## src/rtl/enc_pkg.sv

```systemverilog
// Shared definitions for the registered priority encoder family.
package enc_pkg;

    localparam int ENC_N_DEFAULT = 4;

    function automatic int enc_iw(input int n);
        return $clog2(n);
    endfunction

    typedef logic [2:0] enc_code_t;

endpackage

```

## src/rtl/enc_prio_core.sv

```systemverilog
// Combinational priority encoder: valid flag plus index of the highest set request bit.
module enc_prio_core
    import enc_pkg::*;
#(
    parameter int N  = ENC_N_DEFAULT,
    parameter int IW = enc_iw(N)
) (
    input  logic [N-1:0] a,
    output logic [IW:0]  c
);

    logic found;

    // Scan from the top bit down; the first hit wins and masks all lower bits.
    always_comb begin
        c     = '0;
        found = 1'b0;
        for (int unsigned i = 0; i < N; i++) begin
            if (!found && a[N-1-i] == 1'b1) begin
                found       = 1'b1;
                c[IW]       = 1'b1;
                c[IW-1:0]   = IW'(N - 1 - i);
            end
        end
    end

endmodule

```

## src/rtl/enc_reg.sv

```systemverilog
// Registered priority encoder: y holds {valid, index} of a, one clock after sampling.
module enc_reg
    import enc_pkg::*;
#(
    parameter int N  = ENC_N_DEFAULT,
    parameter int IW = enc_iw(N)
) (
    input  logic          clk,
    input  logic          rst_n,
    input  logic [N-1:0]  a,
    output logic [IW:0]   y
);

    logic [IW:0] y_d;
    logic [IW:0] y_q;

    enc_prio_core #(
        .N  (N),
        .IW (IW)
    ) u_core (
        .a (a),
        .c (y_d)
    );

    always_ff @(posedge clk) begin
        if (!rst_n) begin
            y_q <= '0;
        end else begin
            y_q <= y_d;
        end
    end

    assign y = y_q;

    a_idx_zero_when_invalid : assert property (@(posedge clk) !y_q[IW] |-> (y_q[IW-1:0] == '0));

endmodule

```

## config.mk

```make
export PLATFORM = asap7
export DESIGN_NAME = enc_reg
export DESIGN_NICKNAME = d
export VERILOG_FILES = /design/src/rtl/enc_pkg.sv /design/src/rtl/enc_prio_core.sv /design/src/rtl/enc_reg.sv
export SDC_FILE = /design/constraint.sdc
export NUM_CORES = 1
export LEC_CHECK = 0
export BUFFER_PORTS_ARGS = -buffer_cell BUFx2_ASAP7_75t_R
export CORE_AREA = 1 1 5.1 5.3
export CORNER = TC
export DETAILED_ROUTE_END_ITERATION = 10
export DIE_AREA = 0 0 6.1 6.3
export GPL_TIMING_DRIVEN = 0
export PLACE_DENSITY = 0.3
export SKIP_LAST_GASP = 1
export SLEW_MARGIN = 30
export SYNTH_ARGS = -nofsm -noshare
export SYNTH_HDL_FRONTEND = slang
export SYNTH_SLANG_ARGS = --single-unit
```

## constraint.sdc

```tcl
# times in ps, capacitances in fF
create_clock -name clk -period 80 [get_ports clk]
set_input_delay 4 -clock clk [delete_from_list [all_inputs] [get_ports clk]]
set_output_delay 4 -clock clk [all_outputs]
set_load 1 [all_outputs]
```

# Word-level counts from Yosys, hierarchy flattened

Cells that the tools add are included.
Widths: inputs -> output; s select.

Output and inout bits: 3
Register bits after elaboration: 3
Input port bits: 6

Bitwise operators: 1
Reduce and logical (&&, ||, !) cells: 8
Multiplexer cells: 7

Operators by type and width:

| kind              | count |
|---|---|
| $mux 3            | 4 |
| $logic_and 1x1->1 | 3 |
| $logic_not 1->1   | 3 |
| $mux 1            | 3 |
| $reduce_or 3->1   | 1 |
| $reduce_or 2->1   | 1 |
| $not 1->1         | 1 |

# Logic depth before layout (Yosys ltp)

Gate-level depths: netlist (run 1).

Depth after elaboration: 10
Depth in mapped cells: 3
Depth with buffers taken out: 3

# By module

A second synthesis (run 1) with hierarchy kept.

Cells, all modules: 13
Area total of the unflattened synthesis: 1.662 sq um

Modules (own cells, without submodules):

| module        | cells each | sequential area each (sq um) | instances | area an instance (sq um) |
|---|---|---|---|---|
| enc_reg       | 9          | 0.875                        | 1         | 1.268 |
| enc_prio_core | 4          | 0.000                        | 1         | 0.394 |

# Worst setup path before layout (run 1)

Ideal clock, no wire load.

Path kind: in2reg
From: input a[2]
To: register y_q[2], in the netlist y[2]
Stages on the path: 2
Path buffers: 0
Data arrival time: 60.8 ps
Library setup time: 5.0 ps
Slack: 14.2 ps
Cells stage by stage: OR4x1 > AND2x4

Word-level cells in the longest chain between the ends: 8

Ends and longest elaborated chain:

| element              | RTL line            | RTL |
|---|---|---|
| start, declared      | enc_reg.sv:10       | `input logic [N-1:0] a,` |
| $logic_and 1x1->1 *  | enc_prio_core.sv:19 | `if (!found && a[N-1-i] == 1'b1) begin` |
| $mux 1               | enc_prio_core.sv:19 |  |
| $logic_not 1->1      | enc_prio_core.sv:19 |  |
| $logic_and 1x1->1    | enc_prio_core.sv:19 |  |
| $mux 1               | enc_prio_core.sv:19 |  |
| $logic_not 1->1      | enc_prio_core.sv:19 |  |
| $logic_and 1x1->1    | enc_prio_core.sv:19 |  |
| $mux 3 *             | enc_prio_core.sv:19 |  |
| end signal, assigned | enc_reg.sv:29       | `y_q <= y_d;` |
| end, declared        | enc_reg.sv:15       | `logic [IW:0] y_q;` |

Every way passes the cells marked *; elsewhere a longest branch is shown, timed or not.
A chain may end at the register's enable or synchronous reset.

# Worst setup path in the final report (run 1)

From: register y_q[2], in the netlist y[2]
To: output y[2]

RTL lines:

| element       | RTL line      | RTL |
|---|---|---|
| end, declared | enc_reg.sv:11 | `output logic [IW:0] y` |

No word-level cell between the ends.

==> reports/summary.txt, run 1 <==
====================================================================================================
Worst Path Required                                                                            76 ps
Via count                                                                                        127
Global-route wire length before repair                                                    50 microns
Sequential share of power                                                                      34.5%
Worst setup path startpoint                                                                     y[2]
Area growth from synthesis to layout                                                            123%
Leakage power of the design                                                                  2.34 nW
H-tree lvl count                                                                                   1
Pre-CTS WS                                                                                  -7.24 ps
Master cell of the clock root buffer                                                           BUFx2
Highest ir drop seen on vdd                                                                0.00583 V
Top cell type's share of synthesized area                                                      55.6%
Synth area leaders                                                                      DFFHQNx1 (56%), INVx1 (11%), AND2x4 (9.3%)
Data arrival time at the worst-slack endpoint                                                 108 ps
Area after detailed placement                                                             3.03 sq um
Num CTS Buffers                                                                                    3
M2 Wirelength                                                                             12 microns
Clock power frac                                                                               51.8%
Via count of the first global-routing pass                                                       146
DR WL M3                                                                                   9 microns
Core Region                                                                               16.4 sq um
Tightest Hold Check Type                                                                      in2reg
Sw frac                                                                                        20.7%
Switching power                                                                              28.5 uW
Post-route DRC violation count                                                                     0
Flip-flop count of the largest register, all copies and words added                                3
Average wire length per cell after detail routing                                       0.536 microns
Commonest non-fill, non-tap cell in the layout                                                 BUFx2
Most used cells in the layout excluding fill and tap cells                              BUFx2 (11), INVx1 (4), BUFx3 (3), DFFHQNx1 (3)
Width of the die                                                                        6.10 microns
Violations in the final reports                                                         negative setup slack
Final worst-path cycle share                                                                    140%
Floorplan die height                                                                    6.30 microns
Mapped cell area                                                                          1.58 sq um
Hold path endpoint                                                                              y[0]
Combinational group share of total power                                                       13.7%
Count of input and output buffers                                                                  8
Share of final-layout standard cells stronger than drive strength 1                            65.4%
Number of storage elements in the synthesis netlist                                                3
Origin of the worst min-delay path                                                              a[3]
Slowest cell on the critical path                                                           DFFHQNx1
Post-route antenna net violation count                                                             0
Syn_nets                                                                                          18
Maximum number of pins on one net before global-route repair                                       4
Number of nets in the layout                                                                      33
Count of synthesis-stage warnings from yosys                                                       1
Maximum clock path buffer count                                                                    2
Internal                                                                                      109 uW
Setup violators final                                                                              3
Cells traversed along the worst timing path                                             INVx1 -> BUFx3
Unrepaired setup endpoints after global routing                                                 true
Effective utilization at floorplan                                                             9.60%
Avg Vias per Cell                                                                               2.27
Worst setup slack after layout                                                              -32.1 ps
Number of antenna repair diodes                                                                    0
Number of max-cap violations                                                                       0
Cell taking the most area after synthesis                                                   DFFHQNx1
Worst Setup Path Type                                                                        reg2out
Max-slew headroom at the worst pin                                                             94.5%
TritonCTS clock tree                                                                           built
CP endpoint kind                                                                        primary output
M4 Wirelength                                                                              7 microns
Power Dens Cells                                                                        39100 mW/mm^2
Global-route usage over all layers                                                             1.29%
Highest fanout seen on the critical path                                                           1
Endpoints failing hold                                                                             0
Register area share after synthesis                                                            55.6%
Mean post-synth cell area                                                                0.131 sq um
Remaining global-route overflow                                                                    0
Maximum achievable frequency                                                                8.92 GHz
Post-CTS setup buffer count                                                                        0
Mapped Cells                                                                                      12
Full die area                                                                             38.4 sq um
Clock-pin slew reported for the worst setup and hold paths after clock tree synthesis           9 ps
Hold Path Stages                                                                                   3
Sum of routed wire length over all layers                                                 30 microns
Violation count after the first detailed-route iteration                                           2
Time the worst path needs with I/O delays and setup                                           112 ps
Top-Level Pins                                                                                     9
Final Slew Violations                                                                              0
Netlist cell types                                                                                 7
Finished layout cell area                                                                 3.51 sq um
Number of placement rows                                                                          15
Sort of element at the start of the critical path                                          flip-flop
Slowest stage delay, CP                                                                        48 ps
Outcome                                                                                 finished, violations left
Sinks on the clock net                                                                             3
Iteration count of the initial detailed-routing pass                                               2
Worst-Margin Slew                                                                            17.7 ps
Gp weighted congestion                                                                         0.464
====================================================================================================
==> worst max path at each step <==
| stage | to | slack, ps | cells past startpoint |
|---|---|---|---|
| after floorplan | y[2] | 14 | 2 |
| after global placement | y[2] | -7 | 3 |
| after detailed placement | y[2] | -7 | 3 |
| after CTS | y[2] | -33 | 2 |
| after global routing | y[0] | -37 | 2 |
| final | y[2] | -32 | 2 |
==> cell families after synthesis <==
group / after synthesis / synth area share, %
AOI/OAI and AO/OA: 2 / 12.0
buffers and inverters: 4 / 11.1
DFF: 3 / 55.6
and+or+nand+nor: 3 / 21.3
==> power by group through the flow <==
stage | registers (mW) | logic (mW) | clock network (mW)
after global routing | 0.0474 | 0.0197 | 0.0759
after floorplan | 0.0481 | 0.00702 | 0
final | 0.0474 | 0.0188 | 0.0712
after CTS | 0.0474 | 0.0190 | 0.0727
after detailed placement | 0.0482 | 0.0161 | 0
after global placement | 0.0482 | 0.0161 | 0
==> layout make-up <==
class	count	area (sq um)
Multi-Input combinational cell	5	0.525
Clock buffer	4	0.292
Inverter	4	0.175
Tap cell	30	0.875
Fill cell	83	12.9
Timing Repair Buffer	10	0.773
Sequential cell	3	0.875
==> worst max-delay path, delay by kind of cell (launching register included) <==
family | cells | cell delay (ps)
DFF | 1 | 48
buffers and inverters | 2 | 27
==> through the flow <==
step | util, % | instances | hold WS [ps] | total power, mW | setup TNS (ps)
finish | 21.4 | 56 | 10.2 | 0.137 | -96.0
global route | 21.4 | 56 | 10.2 | 0.143 | -110
CTS | 21.4 | 56 | 9.86 | 0.139 | -99.2
detailed placement | 18.5 | 50 | 29.4 | 0.0643 | -12.0
global placement | 18.5 | 50 | 29.2 | 0.0642 | -11.6
floorplan | - | 12 | 7.09 | 0.0552 | 0
==> Yosys cell counts <==
cell and count:
OR4x1 1, AND2x4 1, AND2x2 1, OA21x2 1, INVx1 4, AO21x1 1
DFFHQNx1 3
==> layer usage <==
layer  track usage (%)  vias to the layer above  share of wire [%]
M3                1.14                        9                 30
M6                   0                        0                  0
M1                   -                       63                  -
M2                1.84                       54                 40
M7                   0                        -                  0
M5                2.61                        0                6.7
M4                1.26                        1                 23
==> repair_timing <==
item | 4_1_cts | 5_1_grt
hold buffers | 2 | 0
endpoints found under the hold margin | 3 | 0
endpoints found under the setup margin | 3 | 3
resized for setup | 3 | 0
Power figures use the tool's default switching activity.
==> inputs of run 2 (changes only) <==
- ABC_AREA: unset -> 1
- PLACE_DENSITY: 0.3 -> 0.31
==> run 2 against run 1 <==
Net effect: the run still ends with negative setup slack unresolved; total power up 5.0%; routed wire length up 3.3%; maximum frequency down 0.39%; worst setup slack worse by 0.44 ps; sequential power up 0.8%; hold slack worse by 7.6 ps; first-iteration DRC count down 100%; sequential cell count unchanged; global-route usage up 0.096 points; clock power about the same; die area unchanged; combinational power up 32%; critical endpoint is now y[0]; highest routed layer unchanged.
==> reports/summary.txt, run 2 <==
====================================================================================================
Tightest Hold Check Type                                                                      in2reg
Unrepaired setup endpoints after global routing                                                 true
Count leader, synth                                                                            INVx1
Via count                                                                                        155
Violation count after the first detailed-route iteration                                           0
Global-route usage over all layers                                                             1.38%
Combinational group share of total power                                                       17.3%
Time the worst path needs with I/O delays and setup                                           113 ps
Worst Setup Path Type                                                                        reg2out
Sum of routed wire length over all layers                                                 31 microns
Mapped cell area                                                                          1.91 sq um
Maximum clock path buffer count                                                                    2
Post-route DRC violation count                                                                     0
Clock power frac                                                                               49.6%
CP endpoint kind                                                                        primary output
Switching power                                                                              33.6 uW
Mean post-synth cell area                                                                0.127 sq um
Leakage power of the design                                                                  2.70 nW
Final worst-path cycle share                                                                    141%
Max-slew headroom at the worst pin                                                             91.8%
Sw frac                                                                                        23.3%
Hold Path Stages                                                                                   4
Number of nets in the layout                                                                      39
Avg Vias per Cell                                                                               2.50
Syn_nets                                                                                          21
Top flip-flop cell by instance count after synthesis                                        DFFHQNx1
Maximum achievable frequency                                                                8.88 GHz
Layout fillers                                                                                    89
Count of synthesis-stage warnings from yosys                                                       1
Most used standard cells in the synthesized netlist                                     INVx1 (4), DFFHQNx1 (3), NOR2x1 (2)
Highest fanout seen on the critical path                                                           1
Endpoints failing hold                                                                             0
Top cell type's share of synthesized area                                                      45.8%
Setup violators final                                                                              3
Iteration count of the initial detailed-routing pass                                               1
Top-Level Pins                                                                                     9
Gp weighted congestion                                                                         0.457
Maximum number of pins on one net before global-route repair                                       4
Worst Path Required                                                                            76 ps
Hold slack                                                                                   2.59 ps
Full die area                                                                             38.4 sq um
Power Dens Cells                                                                        35400 mW/mm^2
Multi-input gate area                                                                    0.802 sq um
Data arrival time at the worst-slack endpoint                                                 109 ps
Post-CTS setup buffer count                                                                        0
Count of input and output buffers                                                                  8
Number of placement rows                                                                          15
Clock-pin slew reported for the worst setup and hold paths after clock tree synthesis           9 ps
Remaining global-route overflow                                                                    0
Num CTS Buffers                                                                                    3
Master cell of the clock root buffer                                                           BUFx2
Average wire length per cell after detail routing                                       0.500 microns
Pre-CTS WS                                                                                  -23.0 ps
Number of antenna repair diodes                                                                    0
Area growth from synthesis to layout                                                            113%
Core Region                                                                               16.4 sq um
Worst-Margin Slew                                                                            26.2 ps
Worst setup path startpoint                                                                     y[0]
Flip-flop count of the largest register, all copies and words added                                3
Highest ir drop seen on vdd                                                                0.00599 V
Worst setup slack after layout                                                              -32.6 ps
Internal                                                                                      111 uW
Final Slew Violations                                                                              0
Share of final-layout standard cells stronger than drive strength 1                            65.6%
Synth area leaders                                                                      DFFHQNx1 (46%), INVx1 (9.2%), NOR2x1 (9.2%)
Dpl hpwl                                                                                28.5 microns
Cell taking the most area after synthesis                                                   DFFHQNx1
Mapped Cells                                                                                      15
TritonCTS clock tree                                                                           built
Outcome                                                                                 finished, violations left
Width of the die                                                                        6.10 microns
Violations in the final reports                                                         negative setup slack
Sort of element at the start of the critical path                                          flip-flop
Global-route wire length before repair                                                    60 microns
Most used cells in the layout excluding fill and tap cells                              BUFx2 (14), INVx1 (4), BUFx3 (3), DFFHQNx1 (3), NOR2x1 (2)
Number of max-cap violations                                                                       0
Netlist cell types                                                                                 9
H-tree lvl count                                                                                   1
Floorplan die height                                                                    6.30 microns
Share of flip-flops with an asynchronous set or reset after synthesis                             0%
Sinks on the clock net                                                                             3
Register area share after synthesis                                                            45.8%
Commonest non-fill, non-tap cell in the layout                                                 BUFx2
Origin of the worst min-delay path                                                              a[0]
Via count of the first global-routing pass                                                       185
Post-route antenna net violation count                                                             0
Effective utilization at floorplan                                                             11.6%
Number of storage elements in the synthesis netlist                                                3
Area occupied by registers                                                               0.875 sq um
Sequential share of power                                                                      33.1%
====================================================================================================
run 2: cell count changes in the layout (fill, tap and decap cells not counted):
cell	delta
AOI21x1	+1
OR4x1	-1
NAND2x2	+1
INVx2	+1
NOR2x1	+2
AND2x2	-1
AND2x4	-1
OAI21x1	+1
NOR2x2	+1
AO21x1	-1
BUFx2	+3
run 2: per-layer routing:
layer	vias up	track usage, %	wire length (microns)	part of all wire [%]
M1	76	-	-	-
M2	63	1.83	10	32
M3	11	1.95	11	35
M4	5	1.49	5	16
M5	0	1.85	3	9.7
M6	0	0	0	0
M7	-	0	0	0
run 2: power groups by stage:
stage,clock (mW),sequential (mW),combinational [mW]
4_1_cts,0.0719,0.0478,0.0252
5_1_grt,0.0744,0.0478,0.0264
6_report,0.0715,0.0478,0.0249
3_3_place_gp,0,0.0486,0.0197
3_5_place_dp,0,0.0486,0.0197
2_1_floorplan,0,0.0485,0.00954
run 2: kinds of logic (layout without fill, tap and decap cells):
family,Yosys count,after routing,share of synthesized area [%]
buffers and inverters,5,22,12.2
AND/OR/NAND/NOR,4,4,24.4
flip-flops,3,3,45.8
AO/OA/AOI/OAI,3,3,17.6
run 2: cell type report:
class | count | share of cell area [%]
Timing Repair Buffer | 13 | 24.4
Sequential cell | 3 | 21.5
Tap cell | 30 | 21.5
Multi-Input combinational cell | 7 | 19.7
Clock buffer | 4 | 7.17
Inverter | 5 | 5.73
run 2: stage by stage:
stage	TNS [ps]	cell area (sq um)	utilization [%]	total power [mW]	instances
6_report	-96.8	4.07	24.8	0.144	62
3_3_place_gp	-60.4	3.37	20.5	0.0682	53
5_1_grt	-108	4.07	24.8	0.149	62
2_1_floorplan	0	1.91	-	0.0581	15
3_5_place_dp	-61.7	3.37	20.5	0.0684	53
4_1_cts	-100	4.07	24.8	0.145	62
run 2: critical path, cell delays in order, from the launching register on:
cell	delay, ps
DFFHQNx1	48
INVx1	9
BUFx3	18
run 2: timing repair:
action | 4_1_cts | 5_1_grt
hold endpoints to repair | 3 | 0
hold buffers | 5 | 0
pin swaps | 0 | 0
resized for setup | 3 | 0
endpoints found under the setup margin | 3 | 3
run 2: path summary, 6_finish.rpt:
check | endpoint
setup / recovery | y[0]
hold / removal | y[0]
==> inputs of run 3 (changes only) <==
--- a/config.mk
+++ b/config.mk
@@ -14,4 +14,5 @@
 export GPL_TIMING_DRIVEN = 0
 export PLACE_DENSITY = 0.31
+export SETUP_SLACK_MARGIN = 15.0
 export SKIP_LAST_GASP = 1
 export SLEW_MARGIN = 30
==> constraint.sdc (replaced) <==
# times in ps, capacitances in fF
create_clock -name clk -period 80 [get_ports clk]
set_input_delay 8 -clock clk [delete_from_list [all_inputs] [get_ports clk]]
set_output_delay 8 -clock clk [all_outputs]
set_load 1 [all_outputs]
==> run 3 against run 2 <==
Net effect: the run still ends with negative setup slack unresolved; non-clock buffer count decreased by 2; worst setup slack got worse by 3.8 ps; via count decreased by 0.65%; routed wire length decreased by 3.2%; sequential power about the same; total power decreased by 0.88%; largest cell class unchanged; sequential share of layout area increased by 0.39 points; core utilization decreased by 0.44 points; maximum frequency decreased by 3.3%; global-route usage decreased by 0.058 points.
==> reports/summary.txt, run 3 (synthesized netlist as in run 2, its figures left out) <==
====================================================================================================
Area after detailed placement                                                             3.37 sq um
Leakage power of the design                                                                  2.70 nW
Gate family responsible for the most delay along the worst path                           flip-flops
Number of nets in the layout                                                                      37
Finished layout cell area                                                                 3.99 sq um
Slowest stage delay, CP                                                                        48 ps
Count of input and output buffers                                                                  8
Tightest Hold Check Type                                                                      in2reg
Outcome                                                                                 finished, violations left
Full die area                                                                             38.4 sq um
Clock-pin slew reported for the worst setup and hold paths after clock tree synthesis           9 ps
DR WL M3                                                                                   9 microns
M2 Wirelength                                                                             10 microns
Violation count after the first detailed-route iteration                                           0
Most used cells in the layout excluding fill and tap cells                              BUFx2 (9), BUFx3 (5), INVx1 (4)
Global-route usage over all layers                                                             1.33%
Slowest cell on the critical path                                                           DFFHQNx1
Hold slack                                                                                  0.835 ps
Number of placement rows                                                                          15
Gp weighted congestion                                                                         0.457
Avg Vias per Cell                                                                               2.57
Unrepaired setup endpoints after global routing                                                 true
Cells traversed along the worst timing path                                             INVx1 -> BUFx3
Maximum achievable frequency                                                                8.59 GHz
Flip-flop count of the largest register, all copies and words added                                3
Global-route wire length before repair                                                    57 microns
Worst Path Required                                                                            72 ps
M4 Wirelength                                                                              5 microns
Data arrival time at the worst-slack endpoint                                                 108 ps
Floorplan die height                                                                    6.30 microns
Post-route antenna net violation count                                                             0
Effective utilization at floorplan                                                             11.6%
Hold Path Stages                                                                                   2
Post-route DRC violation count                                                                     0
H-tree lvl count                                                                                   1
Number of max-cap violations                                                                       0
Highest ir drop seen on vdd                                                                0.00743 V
Number of antenna repair diodes                                                                    0
Highest fanout seen on the critical path                                                           1
Width of the die                                                                        6.10 microns
Origin of the worst min-delay path                                                              a[0]
Remaining global-route overflow                                                                    0
Master cell of the clock root buffer                                                           BUFx2
Worst Setup Path Type                                                                        reg2out
Buffers & Inverters on Critical Path                                                               2
Average wire length per cell after detail routing                                       0.500 microns
Sum of routed wire length over all layers                                                 30 microns
Worst-Margin Slew                                                                            26.1 ps
Sort of element at the start of the critical path                                          flip-flop
CP endpoint kind                                                                        primary output
Area growth from synthesis to layout                                                            109%
Final worst-path cycle share                                                                    145%
Hold path endpoint                                                                              y[2]
Iteration count of the initial detailed-routing pass                                               1
Share of final-layout standard cells stronger than drive strength 1                            63.3%
Maximum number of pins on one net before global-route repair                                       4
Violations in the final reports                                                         negative setup slack
Sinks on the clock net                                                                             3
Commonest non-fill, non-tap cell in the layout                                                 BUFx2
Power Dens Cells                                                                        35800 mW/mm^2
Endpoints failing hold                                                                             0
Core Region                                                                               16.4 sq um
Via count of the first global-routing pass                                                       176
Top-Level Pins                                                                                     9
Top layer reached by signal wires                                                                 M5
Max-slew headroom at the worst pin                                                             91.8%
Setup violators final                                                                              3
Time the worst path needs with I/O delays and setup                                           116 ps
Dpl hpwl                                                                                28.5 microns
TritonCTS clock tree                                                                           built
Worst setup slack after layout                                                              -36.4 ps
Via count                                                                                        154
Maximum clock path buffer count                                                                    2
Final core area utilization                                                                    24.4%
Num CTS Buffers                                                                                    3
Final Slew Violations                                                                              0
====================================================================================================
[run 3: changes by cell type in the layout (fill, tap and decap cells not counted), sizes merged]
cell  previous run  this run
BUF             17        15
[run 3: stage by stage]
step | std cells | total power [mW] | setup TNS, ps | setup slack, ps
floorplan | 15 | 0.0581 | 0 | 2.14
CTS | 59 | 0.143 | -112 | -38.2
global route | 60 | 0.148 | -120 | -41.5
detailed placement | 53 | 0.0684 | -78.1 | -27.0
global placement | 53 | 0.0682 | -76.0 | -26.4
finish | 60 | 0.143 | -108 | -36.4
[run 3: area by class of cell]
cell class,instances,area [sq um]
flip-flops and latches,3,0.875
inverters,5,0.233
fillers,84,12.4
well taps,30,0.875
repair buffers,11,0.919
multi-input cells,7,0.802
clock buffers,4,0.292
[run 3: worst max path at each step]
| stage | startpoint | end | slack [ps] | cells past startpoint |
|---|---|---|---|---|
| floorplan | a[3] | y[0] | 2 | 4 |
| global placement | a[3] | y[0] | -26 | 5 |
| detailed placement | a[3] | y[1] | -27 | 5 |
| CTS | y[0] | y[0] | -38 | 2 |
| global route | y[0] | y[0] | -41 | 2 |
| finish | y[0] | y[0] | -36 | 2 |
[run 3: repair_timing]
action | in CTS | in global routing
gates resized for setup | 3 | 3
endpoints found under the hold margin | 3 | 1
pin swaps | 1 | 4
endpoints found under the setup margin | 5 | 5
hold buffers | 1 | 1
setup buffers | 1 | 0
[run 3: power breakdown]
part	internal [mW]	switching [mW]	total, mW
Sequential	0.0470	0.000789	0.0478
Combinational	0.0137	0.0106	0.0243
Clock	0.0497	0.0211	0.0708
Total	0.110	0.0325	0.143
[run 3: metal layers]
| metal | GRT usage, % | vias to the layer above |
|---|---|---|
| M7 | 0 | - |
| M2 | 1.73 | 65 |
| M1 | - | 72 |
| M3 | 1.79 | 12 |
| M5 | 1.85 | 0 |
| M6 | 0 | 0 |
| M4 | 1.49 | 5 |
